<file path="config.mk">
export PLATFORM = asap7
export DESIGN_NAME = serial_mag_comparator
export DESIGN_NICKNAME = d
export VERILOG_FILES = /design/src/rtl/serial_cmp_pkg.sv /design/src/rtl/bit_cmp_cell.sv /design/src/rtl/serial_mag_comparator.sv
export SDC_FILE = /design/constraint.sdc
export NUM_CORES = 1
export LEC_CHECK = 0
export BUFFER_PORTS_ARGS = -buffer_cell BUFx4_ASAP7_75t_R
export CAP_MARGIN = 20
export CORE_AREA = 1 1 5.1 5.3
export CORNER = BC
export DETAILED_ROUTE_END_ITERATION = 16
export DIE_AREA = 0 0 6.1 6.3
export PLACE_DENSITY = 0.77
export RECOVER_POWER = 50
export SETUP_SLACK_MARGIN = 50.0
export SLEW_MARGIN = 20
export SYNTH_ARGS = -nofsm -noshare
export SYNTH_HDL_FRONTEND = slang
export SYNTH_SLANG_ARGS = --single-unit
export TNS_END_PERCENT = 100
</file>
<file path="constraint.sdc">
# times in ps, capacitances in fF
create_clock -name clk -period 310 [get_ports clk]
set_input_delay 31 -clock clk [delete_from_list [all_inputs] [get_ports clk]]
set_output_delay 31 -clock clk [all_outputs]
set_load 1 [all_outputs]
</file>
<file path="src/rtl/serial_cmp_pkg.sv">
// Shared types for the bit-serial magnitude comparator: FSM states, running-result
// codes and the code-to-flag decoder.
package serial_cmp_pkg;

  typedef enum logic {ST_IDLE, ST_RUN} state_t;

  typedef logic [1:0] cmp_code_t;

  localparam cmp_code_t CMP_EQ = 2'd0;
  localparam cmp_code_t CMP_GT = 2'd1;
  localparam cmp_code_t CMP_LT = 2'd2;

  // Returns {gt, eq, lt}; an unused code decodes to all-zero.
  function automatic logic [2:0] decode_cmp(input cmp_code_t code);
    logic [2:0] flags;
    case (code)
      CMP_EQ:  flags = 3'b010;
      CMP_GT:  flags = 3'b100;
      CMP_LT:  flags = 3'b001;
      default: flags = 3'b000;
    endcase
    return flags;
  endfunction

endpackage

</file>
<file path="src/rtl/bit_cmp_cell.sv">
// One-beat comparator cell: folds a single x/y bit pair into the running result,
// honouring bit order, MSB-first lock-in and the two's complement sign beat.
module bit_cmp_cell
  import serial_cmp_pkg::*;
(
  input  cmp_code_t cur_result,
  input  logic      x,
  input  logic      y,
  input  logic      is_sign_bit,
  input  logic      lsb_first,
  input  logic      locked,
  output cmp_code_t next_result
);

  // On the sign beat a 1 in x means x is negative, so the decision flips.
  always_comb begin
    next_result = cur_result;
    if ((x != y) && (lsb_first || !locked)) begin
      next_result = (x ^ is_sign_bit) ? CMP_GT : CMP_LT;
    end
  end

endmodule

</file>
<file path="src/rtl/serial_mag_comparator.sv">
// Bit-serial WIDTH-bit magnitude comparator with start/in_valid framing.
// Define CMP_SIGNED_EN for two's complement operands; otherwise unsigned.
module serial_mag_comparator
  import serial_cmp_pkg::*;
#(
  parameter int WIDTH     = 8,
  parameter bit LSB_FIRST = 1'b1
) (
  input  logic clk,
  input  logic rst_n,
  input  logic start,
  input  logic in_valid,
  input  logic x,
  input  logic y,
  output logic busy,
  output logic res_valid,
  output logic gt,
  output logic eq,
  output logic lt
);

  localparam int CNT_W = (WIDTH > 2) ? $clog2(WIDTH) : 1;
  localparam logic [CNT_W-1:0] LAST_IDX = CNT_W'(WIDTH - 1);

  state_t           state_q;
  logic [CNT_W-1:0] cnt_q;
  cmp_code_t        run_q;

  logic             accept;
  logic             last_beat;
  logic             sign_beat;
  logic             locked;
  logic [CNT_W-1:0] beat_idx;
  cmp_code_t        cur_eff;
  cmp_code_t        nxt_result;

  // A start beat always sees a fresh frame: index 0 and a cleared running result.
  assign accept    = in_valid && ((state_q == ST_RUN) || start);
  assign beat_idx  = start ? '0 : cnt_q;
  assign last_beat = accept && (beat_idx == LAST_IDX);
  assign cur_eff   = start ? CMP_EQ : run_q;
  assign locked    = (cur_eff != CMP_EQ);

`ifdef CMP_SIGNED_EN
  assign sign_beat = LSB_FIRST ? (beat_idx == LAST_IDX) : (beat_idx == '0);
`else
  assign sign_beat = 1'b0;
`endif

  bit_cmp_cell u_cell (
    .cur_result  (cur_eff),
    .x           (x),
    .y           (y),
    .is_sign_bit (sign_beat),
    .lsb_first   (LSB_FIRST),
    .locked      (locked),
    .next_result (nxt_result)
  );

  // start outranks frame completion, so a colliding start never yields res_valid.
  always_ff @(posedge clk or negedge rst_n) begin
    if (!rst_n) begin
      state_q   <= ST_IDLE;
      cnt_q     <= '0;
      run_q     <= CMP_EQ;
      busy      <= 1'b0;
      res_valid <= 1'b0;
      gt        <= 1'b0;
      eq        <= 1'b0;
      lt        <= 1'b0;
    end else begin
      res_valid <= 1'b0;
      if (start) begin
        state_q <= ST_RUN;
        busy    <= 1'b1;
        gt      <= 1'b0;
        eq      <= 1'b0;
        lt      <= 1'b0;
        run_q   <= accept ? nxt_result : CMP_EQ;
        cnt_q   <= accept ? CNT_W'(1) : '0;
      end else if (accept) begin
        run_q <= nxt_result;
        if (last_beat) begin
          state_q      <= ST_IDLE;
          busy         <= 1'b0;
          cnt_q        <= '0;
          res_valid    <= 1'b1;
          {gt, eq, lt} <= decode_cmp(nxt_result);
        end else begin
          cnt_q <= cnt_q + 1'b1;
        end
      end
    end
  end

endmodule

</file>
; ---- Word level (Yosys, flattened, before mapping)
; Cells that the tools add are included.
[word_totals]
ram_bits = 0
latchBits = 0
mem_count = 0
elab_cells = 46
output_inout_bits = 5
mem_bits_ro = 0
register_bits = 10
[classes]
n_eq_ne = 4
multipliers = 0
n_reduce_logical = 7
mux = 27
n_addsub = 1
bitwise_logic = 0
n_lt_le_gt_ge = 0
shift = 0
n_div = 0
[op_table]
columns = operator, n
row1 = 1-bit two-way mux, 16
row2 = 2-bit two-way mux, 6
row3 = 3-bit two-way mux, 4
row4 = 3-bit case mux with 3 select lines, 1
row5 = 2-bit nonzero test, 2
row6 = 3-bit by 1-bit adder with 3-bit output (second input constant), 1
row7 = 3-bit == test (second input constant), 1
row8 = 2-bit by 1-bit == test with 1-bit output (second input constant), 1
row9 = 2-bit == test (second input constant), 1
row10 = 1-bit logical AND, 2
row11 = 2-bit logical NOT, 1
row12 = 2-bit AND reduction, 1
row13 = 1-bit logical OR, 1
row14 = 1-bit != test, 1

; ---- Logic depth before layout (Yosys ltp)
; Gate-level depths: netlist (run 1).
[depth]
ltp_word = 7
mapped_depth = 5

; ---- Modules after synthesis
; Synthesis (run 1) repeated with hierarchy kept, for this count alone.
[unflattened]
cells_unflattened = 62
hier_area_um2 = 8.646
[by_module_without_submodules]
columns = mod, seq_area_each_um2, cells_per_inst, area_each_um2, n_inst
row1 = serial_mag_comparator, 3.791, 52, 7.611, 1
row2 = bit_cmp_cell, 0.000, 10, 1.035, 1

; ---- Worst setup path before layout (run 1)
; Ideal clock, no wire load.
[synth_path]
kind = reg2reg
from = register cnt_q[0]
to = register eq
t_required_ps = 295.0
synth_period_minus_slack_ps = 160.9
stages_incl_launch_ff = 5
t_arrival_ps = 145.9
setup_slack_ps = 149.1
path_buffers = 0
cell_sequence = DFFASRHQNx1 > OR2x2 > OR5x1 > OR5x1 > OAI21x1
[synth_between]
elab_chain_cells = 5
[synth_lines]
columns = item, line
row1 = "start, declared", serial_mag_comparator.sv:26  ; logic [CNT_W-1:0] cnt_q;
row2 = "start signal, assigned", serial_mag_comparator.sv:80  ; cnt_q <= accept ? CNT_W'(1) : '0;
row3 = "start signal, assigned", serial_mag_comparator.sv:90  ; cnt_q <= cnt_q + 1'b1;
row4 = 3-bit two-way mux, serial_mag_comparator.sv:39  ; assign beat_idx = start ? '0 : cnt_q;
row5 = 3-bit == test, serial_mag_comparator.sv:40  ; assign last_beat = accept && (beat_idx == LAST_IDX);
row6 = 1-bit logical AND, serial_mag_comparator.sv:40
row7 = 2-bit nonzero test (no source line), -
row8 = 2-bit AND reduction (no source line), -
row9 = "end signal, assigned", serial_mag_comparator.sv:88  ; {gt, eq, lt} <= decode_cmp(nxt_result);
row10 = "end, declared", serial_mag_comparator.sv:18  ; output logic eq,
; Every way passes these cells.
; A chain may end at the register's enable or synchronous reset.

; ---- Final worst setup path (run 1)
; Same ends and word-level chain as after synthesis.

==> results of run 1 <==
==> what timing repair did <==
action,4_1_cts,5_1_grt
gates resized for setup,0,0
hold buffers,0,1
hold endpoints to repair,0,6
==> cell usage in the layout (no fill, tap or decap), types with 2 or more instances in the layout <==
master / synthesis / routed
OR5x1: 2 / 2
AND2x2: 3 / 3
BUFx4: 0 / 9
NOR2x1: 3 / 3
TIEHIx1: 1 / 10
OR2x2: 2 / 2
DFFASRHQNx1: 10 / 10
OR3x1: 2 / 2
BUFx2: 0 / 5
NAND2x1: 2 / 2
AND3x1: 2 / 2
AO21x1: 4 / 4
OA21x2: 6 / 6
OR4x1: 2 / 2
INVx1: 8 / 8
==> flip-flops by register name, indices dropped and copies added, names as in the netlist <==
name,cells
lt,1
cnt_q,3
run_q,2
res_valid,1
eq,1
gt,1
state_q,1
==> routing by layer <==
| metal | GRT usage, % | routed length, um |
|---|---|---|
| M5 | 3.591 | 5 |
| M6 | 0 | 0 |
| M4 | 1.376 | 9 |
| M2 | 9.234 | 46 |
| M7 | 0 | 0 |
| M3 | 8.544 | 60 |
==> cells by family (layout without fill, tap and decap cells) <==
logic type	Yosys count	count (layout)
other	1	10
DFF	10	10
xor gates and xnor gates	2	2
buffers and inverters	10	23
and+or+nand+nor	18	18
AOI/OAI and AO/OA	13	13
==> stage by stage <==
step | util (%) | std cells | area [um2]
global placement | 60.09 | 102 | 9.856
floorplan | - | 63 | 8.106
CTS | 61.42 | 105 | 10.07
detailed placement | 60.09 | 102 | 9.856
finish | 61.69 | 106 | 10.12
global route | 61.69 | 106 | 10.12
==> report_power, final <==
| part | total [mW] | internal (mW) | switching, mW | leakage [nW] |
|---|---|---|---|---|
| Sequential | 0.0380 | 0.0355 | 0.00258 | 1.08 |
| Clock | 0.0277 | 0.0130 | 0.0147 | 0.130 |
| Combinational | 0.0179 | 0.00934 | 0.00853 | 3.80 |
| Total | 0.0836 | 0.0578 | 0.0258 | 5.01 |
==> worst paths after layout <==
path / endpoint / slack [ps] / depth (start not counted)
max in group asynchronous: res_valid / 287 / 2
setup reg to reg: eq / 139 / 4
hold / removal: cnt_q[2] / 12 / 2
hold reg to reg: gt / 50 / 2
setup / recovery: eq / 139 / 4
min in group clk: state_q / 27 / 2
==> final cells by class <==
class	instances	area (um2)
Fill cell	95	6.284
Sequential cell	10	3.791
Multi-Input combinational cell	33	3.324
Timing Repair Buffer	11	1.064
Tap cell	30	0.8748
Tie cell	10	0.4374
Inverter	9	0.4082
Clock buffer	3	0.2187
==> critical path, stage by stage, from the launching register on <==
cell	delay, ps
DFFASRHQNx1	46
OR2x2	23
OR5x1	45
OR5x1	34
OAI21x1	7
==> summary.md, run 1 <==
| Metric | Value |
|---|---|
| Post-DP HPWL | about 110 um |
| Vias per cell | 4.934 |
| Final Hold Fails | 0 |
| Seq/Total Area, Yosys | 49.15% |
| Share of post-route cells with drive strength above 1 | a little under two fifths |
| RSZ-0062 raised after global routing | no |
| Worst Skew | 1.576 ps |
| Root Buffer | BUFx2 |
| Critical path origin | cnt_q[0] |
| P per Cell Area | 8261 mW/mm2 |
| Clk sinks | 10 |
| Slew margin rel. | 87.81% |
| Worst EP required | approximately 320 ps |
| Max H-tree Level | 1 |
| Dpl ws | ~130 ps |
| Mean post-synth cell area | between 0.1 and 0.15 um2 |
| Worst R2R Start | cnt_q[0] |
| Crit path DAT | approximately 190 ps |
| Critical path class | reg -> reg |
| Total power | 0.08359 mW |
| Post-Syn Area | 7.713 um2 |
| Pin count of the biggest net entering global routing | 11 |
| First-pass GRT wire length | between 200 and 250 um |
| Hold_ws | about 12 ps |
| Clock slew at reported path FFs | 13 ps |
| Adder-Cell Fraction of Synth Area | 0% |
| Final TNS setup | 0 ps |
| Count leader, synth | DFFASRHQNx1 |
| Crit. End Element | flip-flop |
| Minimum clock period | 171.1 ps |
| Post-Route WL | roughly 120 um |
| Post-synthesis cell count | 54 |
| Max Slew Vio Count | 0 |
| Diode count | 0 |
| WL/cell | 1.142 um |
| CP Launch Type | flip-flop |
| Grt total ovfl | 0 |
| Most used DFF post-synth | DFFASRHQNx1 |
| Final net count | 84 |
| Cts bufs inserted | 3 |
| Via count | 523 |
| Max clock buf depth | 2 |
| Port bufs | 10 |
| Tightest Pin Transition | just under 40 ps |
| Final period util | a little under three fifths |
| Final setup vio count | 0 |
| TritonCTS clock tree | built |
| Die Footprint | slightly below 40 um2 |
| Leak Pwr | approximately 5 nW |
| Post-synthesis compound-gate area fraction | roughly 17% |
| Clk Latency, worst-skew pair | around 28 ps |
| Antenna Violating Nets Remaining | 0 |
| I/O Pins | 11 |
| Synthesis-to-layout area growth | 31.19% |
| Number of global-route vias before repair | between 500 and 600 |
| # Post-CTS Setup Buffers | 0 |
| Worst hold path class | in -> async |
| Largest family of logic cells by synthesized area | simple AND/OR/NAND/NOR gates |
| Final WS setup | roughly 140 ps |
| Simple-Gate Fraction of Synth Area | between 20% and 30% |
| Yosys warning count | 1 |
| Xor/xnor share of the synthesized area | approximately 4.2% |
| FFs w/ async S/R, synth | 100.0% |
| Core area | around 16 um2 |
| Largest area contributor in the netlist | DFFASRHQNx1 |
| Seq cells post-synth | 10 |
| Fmax | 5843 MHz |
| Core Rows | 15 |
| All-layer global routing usage | between 4 and 5% |
| Die X | a little over 6 um |
| Peak supply drop | roughly 1.9 mV |
| Distinct cells, synth | 20 |
| Chip Height | ~6.3 um |
| Largest cells by area after synthesis | DFFASRHQNx1 49%, OA21x2 7.9%, AO21x1 4.5%, INVx1 4.5%, AND2x2 3.4% |
| DRT iter0 DRCs | 10 |
| TritonRoute pass-1 iters | 2 |
| Worst Path Max Fanout | 5 |
| Top cell type's share of synthesized area | around half |
| Outcome | complete, no violations |
| Initial Utilization | between 40% and 50% |
| MaxCap Viol Count | 0 |
| Commonest cells in the netlist | 10 x DFFASRHQNx1, 8 x INVx1, 6 x OA21x2 |
| DRC Markers | 0 |
| Gpl congestion | approximately 0.46 |
Note: power is estimated with default switching activity, not from simulation.
==> inputs of run 2 (changes only) <==
--- a/config.mk
+++ b/config.mk
@@ -5,13 +5,14 @@
 export SDC_FILE = /design/constraint.sdc
 export NUM_CORES = 1
 export LEC_CHECK = 0
+export ABC_AREA = 1
 export BUFFER_PORTS_ARGS = -buffer_cell BUFx4_ASAP7_75t_R
 export CAP_MARGIN = 20
 export CORE_AREA = 1 1 5.1 5.3
 export CORNER = BC
 export DETAILED_ROUTE_END_ITERATION = 16
 export DIE_AREA = 0 0 6.1 6.3
-export PLACE_DENSITY = 0.77
+export PLACE_DENSITY = 0.82
 export RECOVER_POWER = 50
 export SETUP_SLACK_MARGIN = 50.0
 export SLEW_MARGIN = 20
==> constraint.sdc (replaced) <==
# times in ps, capacitances in fF
create_clock -name clk -period 180 [get_ports clk]
set_input_delay 18 -clock clk [delete_from_list [all_inputs] [get_ports clk]]
set_output_delay 18 -clock clk [all_outputs]
set_load 1 [all_outputs]
==> summary.md, run 2 <==
| Metric | Value |
|---|---|
| Mean post-synth cell area | 0.1389 um2 (-2.8%) |
| Count leader, synth | INVx1 |
| Initial Utilization | 51.65% (+4.6 points) |
| RSZ-0062 raised after global routing | yes |
| All-layer global routing usage | 5.251% (+0.65 points) |
| Diode count | 0 (unchanged) |
| Worst path max stage delay | 49 ps (+3 ps) |
| Largest cells by area after synthesis | DFFASRHQNx1 45%, NAND2x1 11%, INVx1 6.7%, NOR2x1 6.2%, XOR2x2 5.7% |
| Final Hold Fails | 0 (unchanged) |
| Distinct cells, synth | 16 (-20%) |
| DRC Markers | 0 (unchanged) |
| WP buf/inv | 2 (+2) |
| Clk sinks | 10 (unchanged) |
| Chip Height | 6.300 um (unchanged) |
| Via count | 553 (+5.7%) |
| TritonRoute pass-1 iters | 1 (-1) |
| Crit path DAT | 117 ps (-69 ps) |
| P per Cell Area | 16,180 mW/mm2 (+96%) |
| Fillers | 93 (-2.1%) |
| Final TNS setup | 0 ps (unchanged) |
| Final period util | about 75% |
| Xor/xnor share of the synthesized area | 5.680% (+1.5 points) |
| Switching power total | 0.05957 mW (+130%) |
| Core Rows | 15 (unchanged) |
| Adder-Cell Fraction of Synth Area | 0% (unchanged) |
| Post-Route WL | 139 um (+15%) |
| Clk Latency, worst-skew pair | 29 ps (about the same) |
| DRT iter0 DRCs | 0 (-10) |
| Core area | 16.40 um2 (unchanged) |
| Share of post-route cells with drive strength above 1 | 30.34% (-7.8 points) |
| TritonCTS clock tree | built |
| MaxCap Viol Count | 0 (unchanged) |
| Fmax | between 7000 and 8000 MHz |
| Seq cells post-synth | 10 (unchanged) |
| Max reg flops | 3 (unchanged) |
| Most used DFF post-synth | DFFASRHQNx1 |
| Post-synthesis compound-gate area fraction | 16.01% (-1.4 points) |
| Synthesis-to-layout area growth | 37.69% |
| Top cell type's share of synthesized area | 44.75% (-4.4 points) |
| Crit. End Element | output port |
| Comb pwr share | 24.6% (+3.2 points) |
| Grt total ovfl | 0 (unchanged) |
| FFs w/ async S/R, synth | 100.0% (unchanged) |
| Commonest cells in the netlist | 13 x INVx1, 11 x NAND2x1, 10 x DFFASRHQNx1 |
| Worst Path Max Fanout | 3 (-2) |
| Max clock buf depth | 2 (unchanged) |
| Peak supply drop | 4.278 mV (+130%) |
| First-pass GRT wire length | 239 um (+11%) |
| Outcome | complete, no violations |
| Largest Register | cnt_q |
| Sw Share | 31.57% (+0.73 points) |
| Pin count of the biggest net entering global routing | 11 (unchanged) |
| Die X | 6.100 um (unchanged) |
| Antenna Violating Nets Remaining | 0 (unchanged) |
| Clk network pwr share | 41.1% (+8.0 points) |
| Most common cell after layout, fill and taps aside | INVx1 |
| Tightest Pin Transition | 35.76 ps (-3.240 ps) |
| Simple-Gate Fraction of Synth Area | 24.61% (+3.1 points) |
| Largest family of logic cells by synthesized area | simple AND/OR/NAND/NOR gates |
| Post-Syn Area | 8.471 um2 (+9.8%) |
| Largest area contributor in the netlist | DFFASRHQNx1 |
| Number of global-route vias before repair | 535 (+1.9%) |
| Inst Count DP | 110 (+7.8%) |
| Final net count | 96 (+14%) |
| Seq/Total Area, Yosys | 44.75% (-4.4 points) |
| Minimum clock period | ~130 ps |
| Cts bufs inserted | 3 (unchanged) |
| Worst EP required | 162 ps (-162 ps) |
| Yosys warning count | 1 (unchanged) |
| I/O Pins | 11 (unchanged) |
| CP Launch Type | flip-flop |
| Cell family with most CP delay | flip-flops |
| Gpl congestion | 0.4759 (+3.9%) |
| Post-DP HPWL | 109.4 um (+3.2%) |
| Vias per cell | 4.647 (-5.8%) |
| Final setup vio count | 0 (unchanged) |
| Leak Pwr | 5.529 nW (+10%) |
| Part of the power in registers | 34.3% (-11 points) |
| Finished Layout Cells | 119 (+12%) |
| CP max-delay cell | DFFASRHQNx1 |
| Clock slew at reported path FFs | 15 ps (+2 ps) |
| Max H-tree Level | 1 (unchanged) |
| Max Slew Vio Count | 0 (unchanged) |
| Critical Path, Cell by Cell | INVx1 -> BUFx4 |
| Int Power | 0.1291 mW (+120%) |
| Post-synthesis cell count | 61 (+13%) |
| Root Buffer | BUFx2 |
| Critical path class | reg -> out |
| Die Footprint | 38.43 um2 (unchanged) |
| Total power | 0.1887 mW (+130%) |
| Commonest cells after routing, fill and taps aside | 14 x INVx1, 10 x NAND2x1, 10 x DFFASRHQNx1, 10 x TIEHIx1, 10 x BUFx4 |
| Port bufs | 10 (unchanged) |
| Worst Skew | 1.426 ps (-0.1496 ps) |
| Largest regs | cnt_q: 3 flops, run_q: 2 flops |
| Slew margin rel. | 88.82% (+1.0 points) |
| Worst hold path class | in -> reg |
| WL/cell | 1.168 um (+2.3%) |
-- run 2: worst paths after layout --
kind / startpoint / to / slack [ps] / depth (start not counted)
worst max-delay path: state_q / busy / 45 / 2
worst min-delay path: start / state_q / 11 / 2
worst max register to register: state_q / eq / 47 / 6
worst min register to register: lt / lt / 51 / 3
max in group asynchronous: rst_n / cnt_q[1] / 154 / 3
min in group asynchronous: rst_n / gt / 14 / 3
-- run 2: per-layer routing --
metal  up-vias  global-route usage (%)  wire length (um)
M1         227                       -                 -
M2         292                   11.06                52
M3          24                   8.625                66
M4          10                   2.523                11
M5           0                   4.135                 9
M6           0                       0                 0
M7           -                       0                 0
-- run 2: cell families after synthesis --
logic type | Yosys count
AO/OA/AOI/OAI | 12
XOR/XNOR | 3
buffers and inverters | 15
flip-flops | 10
other | 1
AND/OR/NAND/NOR | 20
-- run 2: repair_timing --
action,in CTS,in global routing
resized for setup,1,0
endpoints found under the setup margin,5,5
hold buffers,2,0
setup buffers,2,1
endpoints found under the hold margin,10,0
pin swaps,4,1
-- run 2: final cells by class --
type                    count  area, um2  area share (%)
flip-flops and latches     10      3.791           32.50
tie cells                  10     0.4374           3.750
repair buffers             15      1.487           12.75
clock buffers               4     0.3937           3.375
multi-input cells          35      3.980           34.13
well taps                  30     0.8748           7.500
inverters                  15     0.6998           6.000
-- run 2: power groups by stage --
stage	combinational, mW	sequential, mW	clock [mW]
floorplan	0.0282	0.0669	0
global placement	0.0382	0.0672	0
global route	0.0482	0.0649	0.0816
finish	0.0465	0.0647	0.0775
CTS	0.0447	0.0653	0.0780
detailed placement	0.0384	0.0677	0
-- run 2: stage by stage --
| stage | area, um2 | hold WS, ps | utilization [%] | setup WS, ps |
|---|---|---|---|---|
| floorplan | 8.865 | 1.097 | - | 54.59 |
| global placement | 10.76 | 26.45 | 65.60 | 51.23 |
| detailed placement | 10.76 | 26.48 | 65.60 | 48.25 |
| CTS | 11.59 | 9.777 | 70.67 | 48.78 |
| global route | 11.66 | 8.730 | 71.11 | 41.08 |
| finish | 11.66 | 10.50 | 71.11 | 45.40 |
==> inputs of run 3 (changes only) <==
==> constraint.sdc (replaced) <==
# times in ps, capacitances in fF
create_clock -name clk -period 140 [get_ports clk]
set_input_delay 14 -clock clk [delete_from_list [all_inputs] [get_ports clk]]
set_output_delay 14 -clock clk [all_outputs]
set_load 1 [all_outputs]
==> summary.md, run 3 (synthesis results as in run 2) <==
| Metric | Value |
|---|---|
| All-layer global routing usage | 5.829% (+0.58 points) |
| Total power | 0.2442 mW (+29%) |
| Finished Layout Cells | 123 (+3.4%) |
| DRC Markers | 0 (unchanged) |
| Worst Path Max Fanout | 3 (unchanged) |
| DRT iter0 DRCs | 6 (+6) |
| Initial Utilization | 51.65% (unchanged) |
| Grt total ovfl | 0 (unchanged) |
| Outcome | complete, no violations |
| I/O Pins | 11 (unchanged) |
| Vias per cell | 5.187 (+12%) |
| Peak supply drop | 5.281 mV (+23%) |
| Inst Count DP | 111 (+0.91%) |
| CP max-delay cell | DFFASRHQNx1 |
| Diode count | 0 (unchanged) |
| Worst path max stage delay | 51 ps (+2 ps) |
| Commonest cells after routing, fill and taps aside | 11 x INVx1, 10 x NAND2x1, 10 x DFFASRHQNx1, 10 x TIEHIx1, 7 x BUFx3 |
| Final TNS setup | 0 ps (unchanged) |
| Max Slew Vio Count | 0 (unchanged) |
| Max clock buf depth | 2 (unchanged) |
| Hold_ws | 8.199 ps (-2.301 ps) |
| MaxCap Viol Count | 0 (unchanged) |
| Clk network pwr share | 40.6% (-0.5 points) |
| Post-route cell area | 12.10 um2 (+3.8%) |
| Post-DP HPWL | 121.4 um (+11%) |
| Cts bufs inserted | 3 (unchanged) |
| Worst Skew | 1.739 ps (+0.3125 ps) |
| Share of post-route cells with drive strength above 1 | 37.63% (+7.3 points) |
| Final net count | 100 (+4.2%) |
| Largest Register | cnt_q |
| Critical Path, Cell by Cell | NOR2x1 -> NAND2x1 -> NOR2x2 -> NAND2x2 -> OAI21x1 |
| Clk sinks | 10 (unchanged) |
| Minimum clock period | 128.2 ps |
| Synthesis-to-layout area growth | 42.86% |
| Int Power | 0.1666 mW (+29%) |
| TritonRoute pass-1 iters | 2 (+1) |
| Final period util | 91.54% |
| Largest regs | cnt_q: 3 flops, run_q: 2 flops |
| Via count | 638 (+15%) |
| WL/cell | 1.341 um (+15%) |
| Die X | 6.100 um (unchanged) |
| Max H-tree Level | 1 (unchanged) |
| Crit. End Element | flip-flop |
| Slew margin rel. | 89.09% (+0.26 points) |
| Pin count of the biggest net entering global routing | 11 (unchanged) |
| Die Footprint | 38.43 um2 (unchanged) |
| Part of the power in registers | 34.1% (-0.2 points) |
| Worst hold path class | in -> reg |
| Sw Share | 31.79% (+0.22 points) |
| Leak Pwr | 6.129 nW (+11%) |
| Gpl congestion | 0.4735 (-0.50%) |
| Crit path DAT | 152 ps (+36 ps) |
| CP Launch Type | flip-flop |
| Final setup vio count | 0 (unchanged) |
| Tightest Pin Transition | 34.91 ps (-0.8471 ps) |
| Core area | 16.40 um2 (unchanged) |
| Post-Route WL | 165 um (+19%) |
| Final Hold Fails | 0 (unchanged) |
| RSZ-0062 raised after global routing | yes |
| Chip Height | 6.300 um (unchanged) |
| M2 WL | 51 um (-1.9%) |
| Port bufs | 10 (unchanged) |
| Switching power total | 0.07761 mW (+30%) |
| Clk Latency, worst-skew pair | 29 ps (about the same) |
| Number of global-route vias before repair | 597 (+12%) |
| Worst EP required | 164 ps (+2 ps) |
| Core Rows | 15 (unchanged) |
| Fmax | 7803 MHz |
| Clock slew at reported path FFs | 15 ps (about the same) |
| M4 WL post-DR | 10 um (-9.1%) |
| Most common cell after layout, fill and taps aside | INVx1 |
| TritonCTS clock tree | built |
| First-pass GRT wire length | 267 um (+12%) |
| Critical path class | reg -> reg |
| Max reg flops | 3 (unchanged) |
| P per Cell Area | 20,180 mW/mm2 (+25%) |
| Antenna Violating Nets Remaining | 0 (unchanged) |
| DP Area | 10.92 um2 (+1.5%) |
| Comb pwr share | 25.3% (+0.7 points) |
| Routed wl M3 | 95 um (+44%) |
| Root Buffer | BUFx2 |
-- run 3: cell count changes in the layout (fill, tap and decap cells not counted), sizes merged --
cell / before / now
BUF: 19 / 23
-- run 3: per-layer routing --
metal | vias up | part of all wire, % | track usage (%)
M3 | 31 | 58 | 12.53
M5 | 0 | 4.8 | 3.591
M4 | 9 | 6.1 | 1.147
M6 | 0 | 0 | 0
M1 | 235 | - | -
M7 | - | 0 | 0
M2 | 363 | 31 | 10.95
-- run 3: stage by stage --
stage / util (%) / worst slack [ps]
floorplan: - / 16.54
global placement: 66.58 / 13.25
detailed placement: 66.58 / 11.39
CTS: 73.33 / 13.42
global route: 73.78 / 7.953
finish: 73.78 / 11.85
-- run 3: layout make-up --
cell class | count | area (um2)
Fill cell | 88 | 4.301
Tap cell | 30 | 0.8748
Multi-Input combinational cell | 35 | 3.995
Inverter | 15 | 0.7436
Sequential cell | 10 | 3.791
Timing Repair Buffer | 19 | 1.866
Clock buffer | 4 | 0.3937
Tie cell | 10 | 0.4374
-- run 3: path summary, 6_finish.rpt --
check                          from       end  slack [ps]  cells past startpoint
setup / recovery           cnt_q[1]        lt          12                      5
hold / removal                start   state_q           8                      2
setup reg to reg           cnt_q[1]        lt          12                      5
hold reg to reg            run_q[0]  run_q[0]          52                      2
max in group asynchronous     rst_n  cnt_q[0]         118                      3
min in group asynchronous     rst_n        gt          11                      3
-- run 3: power by group through the flow --
stage | Clock [mW] | Combinational [mW] | Sequential [mW]
2_1_floorplan | 0 | 0.0368 | 0.0860
3_3_place_gp | 0 | 0.0538 | 0.0853
3_5_place_dp | 0 | 0.0547 | 0.0855
4_1_cts | 0.0996 | 0.0614 | 0.0833
5_1_grt | 0.103 | 0.0642 | 0.0836
6_report | 0.0990 | 0.0618 | 0.0833
-- run 3: worst max-delay path: cells and delay by family, from the launching register on --
kind	cells	cell delay (ps)
AOI/OAI and AO/OA	1	9
DFF	1	51
and+or+nand+nor	4	62
-- run 3: what timing repair did --
action | 4_1_cts | 5_1_grt
pin swaps | 5 | 1
endpoints found under the setup margin | 15 | 15
setup buffers | 5 | 1
endpoints found under the hold margin | 10 | 0
hold buffers | 2 | 0
resized for setup | 8 | 0
